**src/rtl/counter_pkg.sv**
```systemverilog
// Shared types for the up/down counter block.
//   mode_e      : boundary behaviour selector (2'b11 is reserved and decodes as WRAP)
//   cnt_state_e : RUN while counting, HALT after a ONESHOT boundary
package counter_pkg;

  typedef enum logic [1:0] {
    MODE_WRAP    = 2'b00,
    MODE_SAT     = 2'b01,
    MODE_ONESHOT = 2'b10
  } mode_e;

  typedef enum logic {
    ST_RUN,
    ST_HALT
  } cnt_state_e;

endpackage

```
**src/rtl/counter_if.sv**
```systemverilog
// Bus bundle between the counter and whoever drives it.
//   master : drives en, load, data, up_dwn, limit, mode; observes out, tc, halted
//   slave  : the counter side (mirror of master)
interface counter_if #(
  parameter int WIDTH = 8
);
  logic             en;
  logic             load;
  logic [WIDTH-1:0] data;
  logic             up_dwn;
  logic [WIDTH-1:0] limit;
  logic [1:0]       mode;
  logic [WIDTH-1:0] out;
  logic             tc;
  logic             halted;

  modport master (
    output en, load, data, up_dwn, limit, mode,
    input  out, tc, halted
  );

  modport slave (
    input  en, load, data, up_dwn, limit, mode,
    output out, tc, halted
  );
endinterface

```
**src/rtl/counter_up_dwn_mod.sv**
```systemverilog
// Parametrised up/down counter over 0..limit with wrap / saturate / one-shot
// boundary handling, a registered terminal-count pulse and a halted flag.
// Ports:
//   clk    : rising-edge clock
//   reset  : asynchronous active-low reset
//   bus    : counter_if.slave (en, load, data, up_dwn, limit, mode in;
//            out, tc, halted out). All outputs are registered.
module counter_up_dwn_mod
  import counter_pkg::*;
#(
  parameter int WIDTH = 8
) (
  input  logic       clk,
  input  logic       reset,
  counter_if.slave   bus
);

  logic [WIDTH-1:0] out_q, out_d;
  logic             tc_q, tc_d;
  cnt_state_e       state_q, state_d;

  // At the terminal value for the current direction.
  logic at_term;
  assign at_term = bus.up_dwn ? (out_q == bus.limit) : (out_q == '0);

  // State/data registers.
  always_ff @(posedge clk or negedge reset) begin
    if (!reset) begin
      out_q   <= '0;
      tc_q    <= 1'b0;
      state_q <= ST_RUN;
    end else begin
      out_q   <= out_d;
      tc_q    <= tc_d;
      state_q <= state_d;
    end
  end

  // Next-state: load > enabled step in RUN > hold.
  always_comb begin
    out_d   = out_q;
    tc_d    = 1'b0;
    state_d = state_q;
    if (bus.load) begin
      out_d   = (bus.data > bus.limit) ? bus.limit : bus.data;
      state_d = ST_RUN;
    end else if (bus.en && state_q == ST_RUN) begin
      if (out_q > bus.limit) begin
        // limit was lowered under us: snap to it without a boundary event
        out_d = bus.limit;
      end else if (at_term) begin
        tc_d = 1'b1;
        case (bus.mode)
          MODE_SAT:     out_d = out_q;
          MODE_ONESHOT: state_d = ST_HALT;
          default:      out_d = bus.up_dwn ? '0 : bus.limit; // WRAP and reserved
        endcase
      end else begin
        out_d = bus.up_dwn ? out_q + WIDTH'(1) : out_q - WIDTH'(1);
      end
    end
  end

  // Outputs.
  always_comb begin
    bus.out    = out_q;
    bus.tc     = tc_q;
    bus.halted = (state_q == ST_HALT);
  end

endmodule
```
**src/flat_wrapper.sv**
```systemverilog
// flat-port wrapper written by rule: the top's interface ports become plain ports
module counter_up_dwn_mod_flat import counter_pkg::*;
#(
  parameter int WIDTH = 8
)
  (clk, reset, bus_en, bus_load, bus_data, bus_up_dwn, bus_limit, bus_mode, bus_out, bus_tc, bus_halted);
  counter_if #(.WIDTH(WIDTH)) bus_i ();
  input  logic clk;
  input  logic reset;
  input wire logic [$bits(bus_i.en)-1:0] bus_en;
  input wire logic [$bits(bus_i.load)-1:0] bus_load;
  input wire logic [$bits(bus_i.data)-1:0] bus_data;
  input wire logic [$bits(bus_i.up_dwn)-1:0] bus_up_dwn;
  input wire logic [$bits(bus_i.limit)-1:0] bus_limit;
  input wire logic [$bits(bus_i.mode)-1:0] bus_mode;
  output wire logic [$bits(bus_i.out)-1:0] bus_out;
  output wire logic [$bits(bus_i.tc)-1:0] bus_tc;
  output wire logic [$bits(bus_i.halted)-1:0] bus_halted;
  assign bus_i.en = bus_en;
  assign bus_i.load = bus_load;
  assign bus_i.data = bus_data;
  assign bus_i.up_dwn = bus_up_dwn;
  assign bus_i.limit = bus_limit;
  assign bus_i.mode = bus_mode;
  assign bus_out = bus_i.out;
  assign bus_tc = bus_i.tc;
  assign bus_halted = bus_i.halted;
  counter_up_dwn_mod #(.WIDTH(WIDTH)) u_core (.clk(clk), .reset(reset), .bus(bus_i));
endmodule
```
**config.mk**
```make
export PLATFORM = asap7
export DESIGN_NAME = counter_up_dwn_mod_flat
export DESIGN_NICKNAME = d
export VERILOG_FILES = /design/src/rtl/counter_pkg.sv /design/src/rtl/counter_if.sv /design/src/rtl/counter_up_dwn_mod.sv /design/src/flat_wrapper.sv
export SDC_FILE = /design/constraint.sdc
export NUM_CORES = 1
export LEC_CHECK = 0
export BUFFER_PORTS_ARGS = -buffer_cell BUFx3_ASAP7_75t_R
export CORE_ASPECT_RATIO = 1.25
export CORE_MARGIN = 0.75
export CORE_UTILIZATION = 45
export CORNER = BC
export CTS_CLUSTER_DIAMETER = 50
export DETAILED_ROUTE_END_ITERATION = 10
export HOLD_SLACK_MARGIN = 6.0
export PLACE_DENSITY = 0.67
export SETUP_SLACK_MARGIN = 15.0
export SYNTH_ARGS = -nofsm -noshare
export SYNTH_HDL_FRONTEND = slang
export SYNTH_SLANG_ARGS = --single-unit
```
**constraint.sdc**
```tcl
# times in ps, capacitances in fF
create_clock -name clk -period 330 [get_ports clk]
set_input_delay 16.5 -clock clk [delete_from_list [all_inputs] [get_ports clk]]
set_output_delay 16.5 -clock clk [all_outputs]
set_load 0.5 [all_outputs]
```
======== Yosys cells after proc, flatten, opt, wreduce, memory -nomap -nowiden ========
Index checks and enable logic that the tools add are counted.
operators by class
  add/sub/neg operators ................... 2
  $lt $le $gt $ge ......................... 2
  equal/unequal tests ..................... 5
  muxes and demuxes ....................... 18
  bitwise logic cells ..................... 1
  reduce and logical (&&, ||, !) cells .... 8
operator list
  kind                 number
  $mux 8               8
  $gt 8x8->1           2
  $mux 1               10
  $add 8x1->8 const B  1
  $eq 8x8->1           1
  $logic_not 8->1      1
  $sub 8x1->8 const B  1
  $reduce_bool 2->1    3
  $ne 4x4->1 const B   1
  $reduce_and 4->1     1
  $eq 2x1->1 const B   1
  $eq 2x2->1 const B   1
  $ne 2x2->1 const B   1
  $reduce_and 2->1     1
  $reduce_or 2->1      1
  $logic_and 1x1->1    1
  $not 1->1            1
storage, ports and cells
  bits in registers ....................... 10
  input bits .............................. 23

======== Logic depth before layout (Yosys ltp) ========
Gate-level depths: netlist (run 1).
  word-level depth ........................ 7
  gate-level depth with buffers ........... 9
  depth with buffers taken out ............ 7

======== Worst setup path after synthesis (run 1) ========
Ideal clock, no wire load.
  kind .................................... reg2reg
  from .................................... reg u_core.out_q[1] (netlist: u_core.bus.out[1])
  to ...................................... reg u_core.out_q[7] (netlist: u_core.bus.out[7])
  library setup time ...................... 14.6 ps
  arrival ................................. 217.7 ps
  path slack .............................. 97.7 ps
  stages on the path, launching flop included .. 9
  path buffers ............................ 2
  path through ............................ DFFASRHQNx1 -> BUFx3 -> AND2x2 -> OR5x1 -> NOR3x1 -> OR2x2 -> BUFx3 -> AO221x1 -> OA22x2
on the way
  word-level cells in the longest chain between the ends .. 6
RTL lines
  item                                       line                                                RTL
  from (decl)                                counter_up_dwn_mod.sv:18                            logic [WIDTH-1:0] out_q, out_d;
  from (signal assigned)                     counter_up_dwn_mod.sv:33                            out_q <= out_d;
  $sub 8x1->8, or another cell as far along  counter_up_dwn_mod.sv:59                            out_d = bus.up_dwn ? out_q + WIDTH'(1) : out_q - WIDTH'(1);
  $mux 8 or $mux 1 (tied branches)           counter_up_dwn_mod.sv:59, counter_up_dwn_mod.sv:24
  $mux 8                                     counter_up_dwn_mod.sv:51                            end else if (at_term) begin
  $mux 8                                     counter_up_dwn_mod.sv:48                            if (out_q > bus.limit) begin
  $mux 8                                     counter_up_dwn_mod.sv:47                            end else if (bus.en && state_q == ST_RUN) begin
  $mux 8                                     counter_up_dwn_mod.sv:44                            if (bus.load) begin
Parallel ways exist; a longest one is shown, timed or not. The select of a mux whose other input is x is not followed.
A chain may end at the register's enable or synchronous reset.

======== Worst setup path in the final report (run 1) ========
  from .................................... reg u_core.out_q[2] (netlist: u_core.bus.out[2])
  to ...................................... reg u_core.out_q[6] (netlist: u_core.bus.out[6])
The elaborated chain is that of the path after synthesis.

==> impl_metrics.yaml, run 1 <==
placed_design:
  pre_cts_slack_ps: 77.2
  hpwl_um: 433
  portBuffers: 32
  place_congestion: 0.528
routing:
  drtIter0Drc: 62
  first_pass_iters: 4
  drc: 0
  routedWlPerCell_um: 1.83
  viasPerCell: 6.88
  routed_wl_um: 553
  ant_nets: 0
  wl_m3_um: 287
  wl_m2_um: 206
  routed-wl-m4_um: 42
  via_count: 2086
clocking:
  cts_buffers: 3
  clk_pin_slew_ps: 17
  htreeDepth: 1
  clk_latency_ps: 30
  numClockSinks: 10
  cts_setup_buffers: 0
  cts_root_buf: "BUFx2"
  clk_path_buf_depth: 2
  cts_tree: "built"
power_and_ir_drop:
  p_sw_uw: 137
  p_comb_frac: 0.625
  sequentialPowerShare: 0.247
  leakagePower_nw: 17.0
  power_density_mw_per_mm2: 11300
  p_sw_frac: 0.403
  p_int_uw: 203
  peakVddDrop_mv: 1.83
  clockPowerShare: 0.128
grt:
  grt_usage: 0.0847
  grt_pass1_wl_um: 919
  grt_pass1_vias: 2057
  grt_max_degree: 15
  grt_overflow: 0
layout:
  syn_to_final_growth_pct: 11.5
  layout-drive-gt1-share: 0.440
  insertedDiodeCount: 0
  fillers: 322
  layout.nets: 266
worst_setup_path:
  crit_path_top_delay_cell: "DFFASRHQNx1"
  worstPathCellList: "XNOR2x2 > OR5x1 > OA211x2 > AO22x2 > AO32x1 > OA211x2"
  critPathKind: "reg2reg"
  crit_buf_inv: 0
  worst-endpoint-required_ps: 356
  critPathMaxFanout: 12
  critPathLaunchType: "flop"
  cp_top_family: "compound AO/OA/AOI/OAI gates"
  critPathCaptureType: "flop"
  critical_path.max_stage_delay_ps: 73
  cp.arrival_ps: 285
  crit_top_cell: "OA211x2"
floorplan:
  rows: 31
  start_util: 0.468
  core-area_um2: 57.9
  dieArea_um2: 85.9
  fp.dieH_um: 10.2
  io_pins: 33
  die_w_um: 8.44
timing:
  slew_viol_final: 0
  setup_viol: 0
  hold_viol: 0
  layout_setup_ws_ps: 71.3
  tightest_slew_ps: 89.4
  rsz0062_at_grt: "false"
  setup-tns-final_ps: 0
  fmax_ghz: 3.87
  period_needed_ps: 259
  maxSlewHeadroom: 0.721
  finClkSkew_ps: 2.07
  final.period_utilization: 0.784
yosys:
  ys_warn_count: 1
  yosysSeqAreaShare: 0.140
  synth.distinct_cells: 41
  synth_top_area_share: 0.140
  synth-seq-cells: 10
  synth_top_area_cell: "DFFASRHQNx1"
  synth_area_per_cell_um2: 0.126
  synth_top_cells_by_area: "DFFASRHQNx1, XNOR2x2, OA31x2"
  netlist_instances: 215
  syn_area_um2: 27.1
hold_path:
  hold_class: "in2async"
run:
  cap_violations: 0
status:
  outcome: "complete, no violations"
==> state kept, by name, indices dropped and copies added, names as in the netlist <==
register	count
u_core.bus.out	8
u_core.bus.tc	1
u_core.bus.halted	1
==> cells in the mapped netlist <==
cell type and n:
NAND2x1 11, OR3x4 1, AND4x2 1, XNOR2x2 13, OR5x1 3, BUFx4f 3, AO22x2 1, OAI21x1 3
BUFx3 7, DFFASRHQNx1 10, AOI211x1 7, AO21x1 9, MAJx2 2, NAND3x1 2, OA211x2 9, XOR2x2 6
OA21x2 6, TIEHIx1 1, AOI21x1 2, OR2x2 5, XOR2x1 1, NOR3x1 2, OR4x2 1, AND4x1 5
AO32x1 15, AO211x2 1, OR4x1 10, AND3x1 5, OA31x2 8, OR3x1 3, NOR2x2 1, FAx1 1
NOR2x1 5, OAI22x1 2, BUFx2 3, AO221x1 2, OA22x2 3, XNOR2x1 3, INVx1 24, BUFx6f 9
AND2x2 9
==> final timing paths <==
check	endpoint	startpoint	cells past startpoint	slack, ps
min reg2reg	u_core.bus.tc	u_core.bus.halted	1	46
min in group clk	u_core.bus.tc	bus_en	3	8
max in group asynchronous	u_core.bus.out[5]	reset	3	311
min	u_core.bus.halted	reset	3	7
max	u_core.bus.out[6]	u_core.bus.out[2]	6	71
max reg2reg	u_core.bus.out[6]	u_core.bus.out[2]	6	71
==> through the flow <==
step | instances | total power [mW] | instance area (um^2) | hold slack [ps] | utilization
floorplan | 224 | 0.274 | 27.5 | -0.403 | -
global placement | 296 | 0.296 | 29.6 | 20.9 | 0.512
detailed placement | 296 | 0.296 | 29.6 | 20.9 | 0.512
CTS | 303 | 0.340 | 30.2 | 7.53 | 0.522
global route | 303 | 0.353 | 30.2 | 7.07 | 0.522
finish | 303 | 0.340 | 30.2 | 6.77 | 0.522
==> per-layer routing <==
metal / part of all wire / vias to the layer above / GRT usage
M1: - / 823 / -
M2: 0.37 / 1130 / 0.187
M3: 0.52 / 111 / 0.182
M4: 0.076 / 22 / 0.0130
M5: 0.029 / 0 / 0.0267
M6: 0 / 0 / 0
M7: 0 / - / 0
==> worst reg2reg max path, stage delays in order (launching register included) <==
cell	delay (ps)
DFFASRHQNx1	73
XNOR2x2	37
OR5x1	41
OA211x2	29
AO22x2	26
AO32x1	26
OA211x2	22
==> layout make-up <==
| class | instances | area, um^2 | area share |
|---|---|---|---|
| Multi-Input combinational cell | 158 | 19.7 | 0.653 |
| Sequential cell | 10 | 3.79 | 0.125 |
| Tie cell | 10 | 0.437 | 0.0145 |
| Timing Repair Buffer | 35 | 3.02 | 0.0999 |
| Clock buffer | 4 | 0.394 | 0.0130 |
| Tap cell | 62 | 1.81 | 0.0598 |
| Inverter | 24 | 1.05 | 0.0347 |
==> repair_timing <==
item                                    in CTS  in global routing
resized for setup                            0                  0
endpoints found under the setup margin       0                  0
hold endpoints to repair                    11                  0
hold buffers                                 3                  0
==> cell usage in the layout (no fill, tap or decap), drive strengths merged, types with 8 or more instances in the layout <==
master / n
BUF: 39
INV: 24
XNOR2: 16
AO32: 15
NAND2: 11
OR4: 11
DFFASRHQN: 10
TIEHI: 10
AND2: 9
AO21: 9
OA211: 9
OA31: 8
==> cells by family (layout without fill, tap and decap cells) <==
group / count (synthesis) / count (layout) / synth area share
other: 1 / 10 / 0.00161
and+or+nand+nor: 64 / 64 / 0.235
buffers and inverters: 46 / 63 / 0.131
adders and majority gates: 3 / 3 / 0.0172
DFF: 10 / 10 / 0.140
AOI/OAI and AO/OA: 68 / 68 / 0.338
xor gates and xnor gates: 23 / 23 / 0.138
==> power groups by stage <==
stage | clock network (mW) | registers, mW | logic, mW
floorplan | 0 | 0.0594 | 0.215
global placement | 0 | 0.0851 | 0.211
detailed placement | 0 | 0.0852 | 0.211
CTS | 0.0434 | 0.0842 | 0.212
global route | 0.0456 | 0.0857 | 0.222
finish | 0.0436 | 0.0841 | 0.212
Note: power is estimated with default switching activity, not from simulation.
==> inputs of run 2 (changes only) <==
==> constraint.sdc (replaced) <==
# times in ps, capacitances in fF
create_clock -name clk -period 270 [get_ports clk]
set_input_delay 13.5 -clock clk [delete_from_list [all_inputs] [get_ports clk]]
set_output_delay 13.5 -clock clk [all_outputs]
set_load 0.5 [all_outputs]
==> run 2 against run 1 <==
Effect of this change: non-clock buffer count up 9; global-route usage down 0.25 points; die area unchanged; sequential share of layout area down 0.24 points; worst hold slack better by 0.75 ps; fmax up 5.6%; sequential power up 0.7%; core utilization up 1.0 points; largest power group unchanged; total power up 20%; critical path depth unchanged; wire length down 1.8%; largest cell class unchanged; via count up 2.0%.
==> impl_metrics.yaml, run 2 (same netlist as run 1, synthesis figures left out) <==
status:
  outcome: "complete, no violations"
layout:
  insertedDiodeCount: 0
  layout.nets: 275
  multi_input_area_um2: 19.7
  syn_to_final_growth_pct: 13.7
  final_area_um2: 30.8
  final_cell_mix: "BUFx3, INVx1, AO32x1"
  largest_reg_flops: 8
  fillers: 349
  register_area_um2: 3.79
  layout_commonest_cell: "BUFx3"
  layout-drive-gt1-share: 0.458
  final_core_utilization: 0.533
worst_setup_path:
  critPathMaxFanout: 10
  worstPathCellList: "AND2x2 > OR5x1 > NOR3x1 > OR2x2 > AO221x1 > OA22x2"
  crit_buf_inv: 0
  cp.arrival_ps: 262
  cp_top_family: "simple AND/OR/NAND/NOR gates"
  rrSetupSlack_ps: 25
  crit_path_top_delay_cell: "DFFASRHQNx1"
  critPathCaptureType: "flop"
  critPathKind: "reg2reg"
  critPathLaunchType: "flop"
  critical_path.max_stage_delay_ps: 64
  worst-endpoint-required_ps: 287
floorplan:
  fp.dieH_um: 10.2
  start_util: 0.468
  core-area_um2: 57.9
  rows: 31
  die_w_um: 8.44
  io_pins: 33
  dieArea_um2: 85.9
routing:
  viasPerCell: 6.84
  first_pass_iters: 4
  wl_m3_um: 288
  ant_nets: 0
  routed_wl_um: 543
  drc: 0
  wl_m2_um: 203
  routed-wl-m4_um: 36
  routedWlPerCell_um: 1.75
  via_count: 2127
  drtIter0Drc: 48
clocking:
  clk_path_buf_depth: 2
  clk_pin_slew_ps: 14
  numClockSinks: 10
  cts_root_buf: "BUFx2"
  clk_latency_ps: 29
  cts_buffers: 3
  cts-resized-gates: 0
  cts_tree: "built"
  htreeDepth: 1
power_and_ir_drop:
  peakVddDrop_mv: 2.23
  leakagePower_nw: 17.5
  power_density_mw_per_mm2: 13300
grt:
  grt_pass1_wl_um: 907
  grt_max_degree: 15
  grt_pass1_vias: 2025
  grt_usage: 0.0822
  grt_overflow: 0
hold_path:
  hold_class: "in2reg"
timing:
  period_needed_ps: 245
  slew_viol_final: 0
  rsz0062_at_grt: "false"
  maxSlewHeadroom: 0.729
  finClkSkew_ps: 1.40
  tightest_slew_ps: 86.7
  whs_ps: 7.52
  final.period_utilization: 0.907
  hold_viol: 0
  fmax_ghz: 4.08
  setup-tns-final_ps: 0
  setup_viol: 0
placed_design:
  hpwl_um: 442
  place_area_um2: 30.3
  place_congestion: 0.539
  portBuffers: 32
run:
  cap_violations: 0
==> run 2: where the power goes <==
part,switching (mW),internal (mW),total (mW)
Clock,0.0183,0.0150,0.0333
Sequential,0.0224,0.0623,0.0847
Combinational,0.125,0.167,0.291
Total,0.165,0.244,0.409
==> run 2: path summary, 6_finish.rpt <==
kind | cells after the start | endpoint | startpoint
worst min-delay path | 3 | u_core.bus.tc | bus_en
worst max register to register | 6 | u_core.bus.out[7] | u_core.bus.out[5]
min in group asynchronous | 4 | u_core.bus.halted | reset
max in group asynchronous | 4 | u_core.bus.out[4] | reset
worst min register to register | 1 | u_core.bus.tc | u_core.bus.halted
worst max-delay path | 6 | u_core.bus.out[7] | u_core.bus.out[5]
==> run 2: worst min-delay path, cell delays in order <==
cell and delay [ps]:
BUFx2 11, BUFx3 12, AND4x1 12
==> run 2: layer usage <==
metal,part of all wire,track usage
M2,0.37,0.179
M3,0.53,0.183
M4,0.066,0.0105
M5,0.026,0.0221
M6,0,0
M7,0,0
==> run 2: per-stage QoR <==
step                cells  worst slack (ps)  total power, mW
detailed placement    304              28.9            0.375
finish                311              25.1            0.409
CTS                   311              27.4            0.409
floorplan             224              37.7            0.335
global placement      304              30.5            0.374
global route          311              20.5            0.425
==> run 2: what timing repair did <==
action                                 CTS  global route
endpoints found under the hold margin   11             0
hold buffers                             4             0
setup buffers                            0             0
==> run 2: area by class of cell <==
type	instances	area share
Inverter	24	0.0341
Tie cell	10	0.0142
Multi-Input combinational cell	158	0.640
Sequential cell	10	0.123
Tap cell	62	0.0587
Clock buffer	3	0.00710
Timing Repair Buffer	44	0.123
==> inputs of run 3 (changes only) <==
--- a/config.mk
+++ b/config.mk
@@ -13,7 +13,7 @@
 export CTS_CLUSTER_DIAMETER = 50
 export DETAILED_ROUTE_END_ITERATION = 10
 export HOLD_SLACK_MARGIN = 6.0
-export PLACE_DENSITY = 0.67
+export PLACE_DENSITY = 0.7
 export SETUP_SLACK_MARGIN = 15.0
 export SYNTH_ARGS = -nofsm -noshare
 export SYNTH_HDL_FRONTEND = slang
==> constraint.sdc (replaced) <==
# times in ps, capacitances in fF
create_clock -name clk -period 218 [get_ports clk]
set_input_delay 10.9 -clock clk [delete_from_list [all_inputs] [get_ports clk]]
set_output_delay 10.9 -clock clk [all_outputs]
set_load 0.5 [all_outputs]
==> run 3 against run 2 <==
Effect of this change: the flow now finishes with violations (setup timing); critical path depth is 1 higher; core utilization is 3.7 points higher; first-iteration DRC count is 29% lower; combinational power is 41% higher; largest cell class unchanged; largest power group unchanged; highest routed layer unchanged.
==> impl_metrics.yaml, run 3 (same netlist as run 1, synthesis figures left out) <==
timing:
  layout_setup_ws_ps: -2.97
  slew_viol_final: 0
  tightest_slew_ps: 72.3
  final.period_utilization: 1.01
  maxSlewHeadroom: 0.774
  rsz0062_at_grt: "true"
  setup_viol: 8
  period_needed_ps: 221
  hold_viol: 0
  finClkSkew_ps: 2.03
  fmax_ghz: 4.53
  whs_ps: 7.85
  setup-tns-final_ps: -13.8
status:
  violations: "setup timing"
  outcome: "finished, violations left"
floorplan:
  core-area_um2: 57.9
  start_util: 0.468
  rows: 31
  io_pins: 33
  fp.dieH_um: 10.2
  die_w_um: 8.44
  dieArea_um2: 85.9
power_and_ir_drop:
  power_density_mw_per_mm2: 17200
  peakVddDrop_mv: 3.50
  power_uw: 566
  leakagePower_nw: 19.7
routing:
  routed_wl_um: 563
  drtIter0Drc: 34
  routedWlPerCell_um: 1.70
  drc: 0
  via_count: 2209
  viasPerCell: 6.67
  first_pass_iters: 4
  ant_nets: 0
clocking:
  cts_root_buf: "BUFx2"
  htreeDepth: 1
  clk_latency_ps: 30
  cts_tree: "built"
  clk_path_buf_depth: 2
  clk_pin_slew_ps: 16
  cts_buffers: 3
  numClockSinks: 10
layout:
  fillers: 342
  fin_cells: 331
  largest_reg_flops: 8
  insertedDiodeCount: 0
  syn_to_final_growth_pct: 21.6
  layout_commonest_cell: "BUFx3"
  multi_input_area_um2: 19.8
  final_cell_mix: "BUFx3, INVx1, AO32x1"
  register_area_um2: 3.79
  final_core_utilization: 0.570
  final_area_um2: 33.0
  layout.nets: 294
  layout-drive-gt1-share: 0.506
placed_design:
  pre_cts_slack_ps: -4.09
  dp.cells: 315
  hpwl_um: 451
  place_area_um2: 31.5
  portBuffers: 32
  place_congestion: 0.536
worst_setup_path:
  crit_buf_inv: 1
  cp_top_family: "simple AND/OR/NAND/NOR gates"
  cp.arrival_ps: 238
  worst-endpoint-required_ps: 235
  critPathMaxFanout: 4
  critical_path.max_stage_delay_ps: 46
  critPathLaunchType: "flop"
  critPathCaptureType: "flop"
  worstPathCellList: "XNOR2x2 > OR5x1 > BUFx3 > NOR3x1 > OR2x2 > AO221x1 > OA22x2"
  crit_path_top_delay_cell: "DFFASRHQNx1"
  critPathKind: "reg2reg"
grt:
  grt_pass1_vias: 2118
  grt_max_degree: 15
  grt_overflow: 0
  grt_usage: 0.0858
  grt_pass1_wl_um: 929
run:
  cap_violations: 0
hold_path:
  hold_class: "in2reg"
==> run 3: layout make-up <==
type                       count  share of cell area
inverter                      24              0.0319
clock buffer                   4              0.0119
tie                           10              0.0133
sequential                    10               0.115
multi-input combinational    158               0.600
tap                           62              0.0549
timing repair buffer          63               0.173
==> run 3: final timing paths <==
path	startpoint	endpoint	slack, ps	cells past startpoint
worst max-delay path	u_core.bus.out[3]	u_core.bus.out[7]	-3	7
worst min-delay path	bus_load	u_core.bus.out[7]	8	3
worst max register to register	u_core.bus.out[3]	u_core.bus.out[7]	-3	7
worst min register to register	u_core.bus.halted	u_core.bus.tc	46	1
max in group asynchronous	reset	u_core.bus.out[5]	193	4
min in group asynchronous	reset	u_core.bus.out[1]	13	4
==> run 3: layer usage <==
metal  track usage  vias to the layer above  routed length [um]
M4          0.0130                       21                  42
M5          0.0257                        0                  19
M3           0.194                      103                 302
M7               0                        -                   0
M1               -                      879                   -
M2           0.179                     1206                 199
M6               0                        0                   0
==> run 3: repair_timing <==
| action | in CTS | in global routing |
|---|---|---|
| resized for setup | 2 | 1 |
| setup buffers | 5 | 1 |
| endpoints found under the hold margin | 12 | 0 |
| hold buffers | 6 | 0 |
| setup endpoints to repair | 9 | 9 |
| pin swaps | 11 | 10 |
==> run 3: worst min-delay path, delay by kind of cell <==
family / cells / cell delay [ps]
and+or+nand+nor: 1 / 9
AOI/OAI and AO/OA: 1 / 16
buffers and inverters: 1 / 14
==> run 3: power breakdown <==
part	total [mW]	switching (mW)	internal [mW]
Sequential	0.0913	0.0143	0.0770
Clock	0.0648	0.0259	0.0389
Combinational	0.410	0.175	0.235
